<file path="src/rtl/ucsbece154b_bpred_gshare_assoc_pkg.sv">
// Shared definitions for the gshare predictor with set-associative BTB:
// update-type encodings, RISC-V control-flow opcodes and width helpers.
package ucsbece154b_bpred_gshare_assoc_pkg;

  typedef enum logic [1:0] {
    UPD_OTHER  = 2'b00,
    UPD_BRANCH = 2'b01,
    UPD_JAL    = 2'b10,
    UPD_JALR   = 2'b11
  } upd_type_e;

  localparam logic [6:0] OPCODE_BRANCH = 7'b1100011;
  localparam logic [6:0] OPCODE_JAL    = 7'b1101111;
  localparam logic [6:0] OPCODE_JALR   = 7'b1100111;

  // Lets decode stages classify an instruction for the update port.
  function automatic logic [1:0] opcodeToType(input logic [6:0] opcode);
    logic [1:0] kind;
    kind = UPD_OTHER;
    if (opcode == OPCODE_BRANCH) kind = UPD_BRANCH;
    else if (opcode == OPCODE_JAL) kind = UPD_JAL;
    else if (opcode == OPCODE_JALR) kind = UPD_JALR;
    return kind;
  endfunction

  // Index width that stays legal (at least one bit) for a count of one.
  function automatic int idxBits(input int n);
    return (n > 1) ? $clog2(n) : 1;
  endfunction

endpackage

</file>
<file path="src/rtl/ucsbece154b_btb_assoc.sv">
// Set-associative branch target buffer with per-set age-counter LRU.
// One combinational lookup port for fetch and one write port for execute.
module ucsbece154b_btb_assoc
  import ucsbece154b_bpred_gshare_assoc_pkg::*;
#(
  parameter int NUM_SETS = 8,
  parameter int NUM_WAYS = 2
) (
  input  logic        clk,
  input  logic        reset_i,
  input  logic [31:2] lookup_pc_i,
  output logic        lookup_hit_o,
  output logic [1:0]  lookup_type_o,
  output logic [31:0] lookup_target_o,
  input  logic        upd_en_i,
  input  logic [31:2] upd_pc_i,
  input  logic [1:0]  upd_type_i,
  input  logic        upd_taken_i,
  input  logic [31:0] upd_target_i
);

  localparam int SB    = $clog2(NUM_SETS);
  localparam int TAG_W = 30 - SB;
  localparam int WW    = idxBits(NUM_WAYS);

  logic             valid_q  [NUM_SETS][NUM_WAYS];
  logic [TAG_W-1:0] tag_q    [NUM_SETS][NUM_WAYS];
  logic [31:0]      target_q [NUM_SETS][NUM_WAYS];
  logic [1:0]       type_q   [NUM_SETS][NUM_WAYS];

  logic [SB-1:0]    lkSet, upSet;
  logic [TAG_W-1:0] lkTag, upTag;
  logic [WW-1:0]    lkWay, upWay, freeWay, lruWay, victimWay, wrWay;
  logic             upHit, freeFound, doWrite;

  assign lkSet = lookup_pc_i[SB+1:2];
  assign lkTag = lookup_pc_i[31:SB+2];
  assign upSet = upd_pc_i[SB+1:2];
  assign upTag = upd_pc_i[31:SB+2];

  always_comb begin
    lookup_hit_o = 1'b0;
    lkWay = '0;
    for (int w = 0; w < NUM_WAYS; w++) begin
      if (valid_q[lkSet][w] && tag_q[lkSet][w] == lkTag) begin
        lookup_hit_o = 1'b1;
        lkWay = WW'(w);
      end
    end
  end

  assign lookup_type_o   = type_q[lkSet][lkWay];
  assign lookup_target_o = target_q[lkSet][lkWay];

  // Descending scan so the lowest-index free way wins.
  always_comb begin
    upHit = 1'b0;
    upWay = '0;
    freeFound = 1'b0;
    freeWay = '0;
    for (int w = NUM_WAYS - 1; w >= 0; w--) begin
      if (valid_q[upSet][w] && tag_q[upSet][w] == upTag) begin
        upHit = 1'b1;
        upWay = WW'(w);
      end
      if (!valid_q[upSet][w]) begin
        freeFound = 1'b1;
        freeWay = WW'(w);
      end
    end
  end

  assign victimWay = freeFound ? freeWay : lruWay;
  assign wrWay     = upHit ? upWay : victimWay;
  assign doWrite   = upd_en_i & (upHit | upd_taken_i);

  // A not-taken hit refreshes only the type; the target is kept.
  always_ff @(posedge clk) begin
    if (reset_i) begin
      for (int s = 0; s < NUM_SETS; s++)
        for (int w = 0; w < NUM_WAYS; w++)
          valid_q[s][w] <= 1'b0;
    end else if (doWrite) begin
      valid_q[upSet][wrWay] <= 1'b1;
      tag_q[upSet][wrWay]   <= upTag;
      type_q[upSet][wrWay]  <= upd_type_i;
      if (upd_taken_i) target_q[upSet][wrWay] <= upd_target_i;
    end
  end

  if (NUM_WAYS > 1) begin : gLru
    localparam int AW = $clog2(NUM_WAYS);
    logic [AW-1:0] age_q [NUM_SETS][NUM_WAYS];
    logic [AW-1:0] touchedAge;

    assign touchedAge = age_q[upSet][wrWay];

    always_comb begin
      lruWay = '0;
      for (int w = 0; w < NUM_WAYS; w++)
        if (age_q[upSet][w] == AW'(NUM_WAYS - 1)) lruWay = WW'(w);
    end

    // Ages form a permutation per set; the oldest way is the victim.
    always_ff @(posedge clk) begin
      if (reset_i) begin
        for (int s = 0; s < NUM_SETS; s++)
          for (int w = 0; w < NUM_WAYS; w++)
            age_q[s][w] <= AW'(NUM_WAYS - 1 - w);
      end else if (doWrite) begin
        for (int w = 0; w < NUM_WAYS; w++) begin
          if (WW'(w) == wrWay) age_q[upSet][w] <= '0;
          else if (age_q[upSet][w] < touchedAge) age_q[upSet][w] <= age_q[upSet][w] + AW'(1);
        end
      end
    end
  end else begin : gNoLru
    assign lruWay = '0;
  end

endmodule

</file>
<file path="src/rtl/ucsbece154b_bpred_gshare_assoc.sv">
// Fetch-stage predictor: associative BTB plus gshare PHT with a speculative,
// checkpointed global history that execute repairs on a mispredict.
module ucsbece154b_bpred_gshare_assoc
  import ucsbece154b_bpred_gshare_assoc_pkg::*;
#(
  parameter int NUM_BTB_SETS = 8,
  parameter int NUM_BTB_WAYS = 2,
  parameter int NUM_GHR_BITS = 5,
  parameter int CTR_BITS     = 2
) (
  input  logic                    clk,
  input  logic                    reset_i,
  input  logic [31:0]             pc_i,
  input  logic                    fetch_valid_i,
  output logic                    predtaken_o,
  output logic [31:0]             predtarget_o,
  output logic [NUM_GHR_BITS-1:0] predghr_o,
  input  logic                    upd_valid_i,
  input  logic [31:0]             upd_pc_i,
  input  logic [1:0]              upd_type_i,
  input  logic                    upd_taken_i,
  input  logic [31:0]             upd_target_i,
  input  logic [NUM_GHR_BITS-1:0] upd_ghr_i,
  input  logic                    upd_mispredict_i
);

  localparam int PHT_DEPTH = 1 << NUM_GHR_BITS;
  localparam logic [CTR_BITS-1:0] CTR_INIT = CTR_BITS'((1 << (CTR_BITS - 1)) - 1);
  localparam logic [CTR_BITS-1:0] CTR_MAX  = '1;
  localparam logic [CTR_BITS-1:0] CTR_ONE  = CTR_BITS'(1);

  logic [CTR_BITS-1:0]     pht_q [PHT_DEPTH];
  logic [NUM_GHR_BITS-1:0] ghr_q, ghr_d;
  logic [NUM_GHR_BITS-1:0] rdIdx, wrIdx;
  logic [CTR_BITS-1:0]     wrCtr, wrCtrNext;
  logic                    btbHit, predTaken, updBranch;
  logic [1:0]              btbType;
  logic [31:0]             btbTarget;
  logic [1:0]              unusedPcBits;

  assign unusedPcBits = upd_pc_i[1:0];

  ucsbece154b_btb_assoc #(
    .NUM_SETS(NUM_BTB_SETS),
    .NUM_WAYS(NUM_BTB_WAYS)
  ) btb (
    .clk            (clk),
    .reset_i        (reset_i),
    .lookup_pc_i    (pc_i[31:2]),
    .lookup_hit_o   (btbHit),
    .lookup_type_o  (btbType),
    .lookup_target_o(btbTarget),
    .upd_en_i       (upd_valid_i && upd_type_i != UPD_OTHER),
    .upd_pc_i       (upd_pc_i[31:2]),
    .upd_type_i     (upd_type_i),
    .upd_taken_i    (upd_taken_i),
    .upd_target_i   (upd_target_i)
  );

  assign rdIdx     = pc_i[NUM_GHR_BITS+1:2] ^ ghr_q;
  assign wrIdx     = upd_pc_i[NUM_GHR_BITS+1:2] ^ upd_ghr_i;
  assign updBranch = upd_valid_i && upd_type_i == UPD_BRANCH;

  always_comb begin
    predTaken = 1'b0;
    if (btbHit) begin
      if (btbType == UPD_JAL || btbType == UPD_JALR) predTaken = 1'b1;
      else if (btbType == UPD_BRANCH) predTaken = pht_q[rdIdx][CTR_BITS-1];
    end
  end

  // Outputs are forced to the sequential-fetch default while reset is held.
  assign predtaken_o  = predTaken & ~reset_i;
  assign predtarget_o = predtaken_o ? btbTarget : pc_i + 32'd4;
  assign predghr_o    = reset_i ? '0 : ghr_q;

  always_comb begin
    ghr_d = ghr_q;
    if (upd_valid_i && upd_mispredict_i)
      ghr_d = (upd_type_i == UPD_BRANCH) ? {upd_ghr_i[NUM_GHR_BITS-2:0], upd_taken_i} : upd_ghr_i;
    else if (fetch_valid_i && btbHit && btbType == UPD_BRANCH)
      ghr_d = {ghr_q[NUM_GHR_BITS-2:0], predTaken};
  end

  always_ff @(posedge clk) begin
    if (reset_i) ghr_q <= '0;
    else ghr_q <= ghr_d;
  end

  always_comb begin
    wrCtr = pht_q[wrIdx];
    wrCtrNext = wrCtr;
    if (upd_taken_i && wrCtr != CTR_MAX) wrCtrNext = wrCtr + CTR_ONE;
    else if (!upd_taken_i && wrCtr != '0) wrCtrNext = wrCtr - CTR_ONE;
  end

  always_ff @(posedge clk) begin
    if (reset_i) begin
      for (int i = 0; i < PHT_DEPTH; i++) pht_q[i] <= CTR_INIT;
    end else if (updBranch) begin
      pht_q[wrIdx] <= wrCtrNext;
    end
  end

endmodule
</file>
<file path="config.mk">
export PLATFORM = ihp-sg13g2
export DESIGN_NAME = ucsbece154b_bpred_gshare_assoc
export DESIGN_NICKNAME = d
export VERILOG_FILES = /design/src/rtl/ucsbece154b_bpred_gshare_assoc_pkg.sv /design/src/rtl/ucsbece154b_btb_assoc.sv /design/src/rtl/ucsbece154b_bpred_gshare_assoc.sv
export SDC_FILE = /design/constraint.sdc
export NUM_CORES = 2
export LEC_CHECK = 0
export ABC_AREA = 1
export BUFFER_PORTS_ARGS = -buffer_cell sg13g2_buf_2
export CAP_MARGIN = 20
export CORE_MARGIN = 20
export CORE_UTILIZATION = 56
export CTS_CLUSTER_SIZE = 8
export DETAILED_ROUTE_END_ITERATION = 8
export PLACE_DENSITY_LB_ADDON = 0.12
export RECOVER_POWER = 25
export SYNTH_ARGS = -nofsm -noshare
export SYNTH_HDL_FRONTEND = slang
export SYNTH_SLANG_ARGS = --single-unit
</file>
<file path="constraint.sdc">
create_clock -name clk -period 3.05 [get_ports clk]
set_input_delay 0.61 -clock clk [delete_from_list [all_inputs] [get_ports clk]]
set_output_delay 0.61 -clock clk [all_outputs]
set_load 0.005 [all_outputs]
</file>
==> metrics.txt <==
largest net degree at the start of global routing=17; Worst path slowest cell=o21ai_1; DP HPWL=between 200,000 and 250,000 um; Seq/Total Area, Yosys=between 40 and 50%; CTS Root Cell=buf_16; routed wl Metal3=~140,000 um; Diodes inserted=0; Crit path buffers/inverters=11; min Tclk post-route=3.81 ns; DR WL/cell=33.6 um; worst hold stages=2; max-fanout violation count=1; setup repair after global routing missed its margin=true; Initial Util=around 57%; I/O Buffers=144; Crit Path Max Fanout=8; Final period util=125%; violated checks=fanout limit, setup timing; Synth area leader=dfrbpq_1; number of synthesized register bits=roughly 1,100; Cell Pwr Density=roughly 280 nW/um^2; CTS sink cnt=1,077; achievable frequency=about 260 MHz; slew at the pin closest to its max-slew limit=approximately 0.43 ns; leakage dissipation=roughly 4.2 uW; count of unique library cells instantiated by Yosys=34; Critical Path AT=around 3.2 ns; Global Route Usage Sum=approximately 18%; Critical Path RT=~2.4 ns; initial antenna violation count=0; hold buffers post-CTS=0; Sw Share=between 10% and 20%; Syn Inst Count=between 7,000 and 8,000; TNS Setup=-190.95 ns; drt total wl=~320,000 um; CTS tree=built; critical path type=in2out; top cell type's share of synthesized area=a little under 50%; syn_area_per_cell=roughly 15 um^2; core footprint=188,000 um^2; share of cells above drive strength 1=between 10% and 20%; Worst Hold Slack=about 0.28 ns; CP max stage delay=roughly 0.19 ns; Max Cap Viol=0; maximum VDD drop=roughly 12 mV; Area contributors post-synth=dfrbpq_1 (49%), nand2_1 (11%), nand3_1 (6.3%), a21oi_1 (5.6%), o21ai_1 (4.1%); Max-slew headroom=82.8%; Syn-to-layout area delta=27.6%; via/cell ratio=between 6 and 7; DRT Pass-1 Iters=7; min-delay worst type=reg2reg; Die ar.=228,000 um^2; R2R cell count=29; status=complete, but fails checks; DIE WIDTH=about 480 um; internal power=30,900 uW; Residual DRC=0; TritonCTS buffer count=around 180; final net count=~9,600; routability cong.=between 0.5 and 0.6; filler cell count=~8,500; most frequent CP cell=nand2_2; Final Hold Viols=0; vias in the first global route=between 50,000 and 60,000; Metal4 WL=33,300 um; Setup crit end kind=output pin; stages on the worst setup path=27; Final ANT Viol Nets=0; Reg power frac=54.9%; Worst setup SP type=primary input; max-slew violation count=0; Worst Skew=~0.018 ns; Clk Latency, worst-skew pair=between 0.4 and 0.5 ns; Initial DRC Count=5,372; combinational power share=9.1%; clock share of power=a little over a third; wl on Metal2=roughly 140,000 um; mapped cell area=roughly 110,000 um^2; I/O pins=between 100 and 150; row count=about 110; Final WS setup=-0.764 ns; vias=between 60,000 and 70,000; synth warn=1; Final setup viols=~1,000; Post-Place Worst Slack=-1.14 ns; critical path's top delay family=simple AND/OR/NAND/NOR gates; NetSw=7380 uW; Die H=about 480 um; Max Buffers Root-to-Sink=4; GRT overflow=0; H-tree depth=5; first-pass GRT wire length=roughly 460,000 um; Tapcell Cnt=0; clk slew on worst S/H paths=around 0.020 ns
-- cells by family after synthesis --
kind of cell / count (synthesis) / synth area share, %
AO/OA/AOI/OAI: 1688 / 15.7
XOR/XNOR: 43 / 0.583
other: 1 / 0.00678
AND/OR/NAND/NOR: 3221 / 24.1
buffers and inverters: 1148 / 9.80
multiplexers: 31 / 0.526
flip-flops: 1077 / 49.3
-- layer usage --
metal / share of wire, % / track usage [%]
Metal5: 1.2 / 0.471
Metal4: 10 / 2.19
Metal3: 44 / 27.9
Metal2: 45 / 41.0
-- registers in the layout (all words and copies together), names as in the netlist --
name and flops:
btb.gLru.age_q 16, btb.tag_q 432, btb.target_q 512, btb.type_q 32, btb.valid_q 16, ghr_q 5
pht_q 64
-- worst reg2reg max path, delay by kind of cell (launching register included) --
| family | cells | stage delay [ns] |
|---|---|---|
| AOI/OAI and AO/OA | 2 | 0.12 |
| buffers and inverters | 11 | 0.88 |
| DFF | 1 | 0.18 |
| and+or+nand+nor | 16 | 1.45 |
-- placed cells by master (no fill, tap or decap), types with 4 or more instances in the layout --
| cell | instances |
|---|---|
| nand2_1 | 1537 |
| dfrbpq_1 | 1077 |
| tiehi | 1077 |
| buf_1 | 902 |
| nand3_1 | 747 |
| a21oi_1 | 639 |
| o21ai_1 | 485 |
| nor2_1 | 476 |
| inv_1 | 409 |
| a22oi_1 | 381 |
| buf_2 | 339 |
| buf_8 | 283 |
| buf_16 | 243 |
| buf_4 | 134 |
| a221oi_1 | 97 |
| nand2b_1 | 85 |
| nand4_1 | 78 |
| a21o_1 | 68 |
| nor2b_1 | 53 |
| nand2_2 | 52 |
| and2_1 | 43 |
| xnor2_1 | 38 |
| nor4_1 | 31 |
| mux2_1 | 31 |
| nor3_2 | 30 |
| nor2_2 | 28 |
| nor3_1 | 26 |
| a21oi_2 | 18 |
| nand3b_1 | 13 |
| and4_1 | 9 |
| and3_1 | 5 |
| xor2_1 | 5 |
| inv_8 | 4 |
| inv_2 | 4 |
-- repair_timing --
| action | in CTS | in global routing |
|---|---|---|
| endpoints found under the setup margin | 1041 | 1012 |
| cloned | 0 | 0 |
| pin swaps | 86 | 78 |
| gates resized for setup | 203 | 118 |
| setup buffers | 100 | 30 |
-- power by group through the flow --
stage	registers, uW	clock network, uW	logic (uW)
4_1_cts	21000	13700	3360
3_5_place_dp	21100	0	3230
2_1_floorplan	20900	0	2000
6_report	21000	13700	3490
5_1_grt	21100	14200	3800
3_3_place_gp	21100	0	3140
-- cells in the mapped netlist --
cell type and instances:
o21ai_1 485, nor2_1 502, nand2b_1 85, nor3_2 6
inv_2 3, nor2b_1 54, a21oi_1 657, buf_8 98
inv_1 415, or2_1 4, nor4_1 34, buf_2 156
nand2_2 3, nand2_1 1586, and2_1 43, a21o_1 68
buf_4 139, inv_8 1, a221oi_1 97, nand3b_1 13
xor2_1 5, nand4_1 78, mux2_1 31, inv_4 1
nor3_1 50, dfrbpq_1 1077, nor2_2 2, and4_1 9
tiehi 1, a22oi_1 381, nand3_1 747, xnor2_1 38
buf_1 335, and3_1 5
-- final cells by class --
| cell class | instances | area, um^2 | area share [%] |
|---|---|---|---|
| multi-input combinational | 4983 | 44400 | 32.5 |
| inverter | 420 | 2360 | 1.73 |
| clock buffer | 192 | 8690 | 6.36 |
| sequential | 1077 | 52800 | 38.6 |
| tie | 1077 | 7820 | 5.72 |
| timing repair buffer | 1709 | 20600 | 15.1 |
-- final timing paths --
path,endpoint,from,slack (ns)
max,predtarget_o[27],pc_i[3],-0.76
min,btb.target_q[5][18],btb.target_q[5][18],0.28
max reg2reg,ghr_q[0],btb.tag_q[5][2],0.31
min reg2reg,btb.target_q[5][18],btb.target_q[5][18],0.28
-- stage by stage --
stage	cell area, um^2	power, uW	util, %	std cells
6_report	137000	38300	72.5	9458
3_3_place_gp	125000	24300	66.6	9178
3_5_place_dp	125000	24400	66.6	9178
4_1_cts	136000	38000	72.3	9470
2_1_floorplan	115000	22900	-	8285
5_1_grt	137000	39100	72.5	9458
Note: power is estimated with default switching activity, not from simulation.
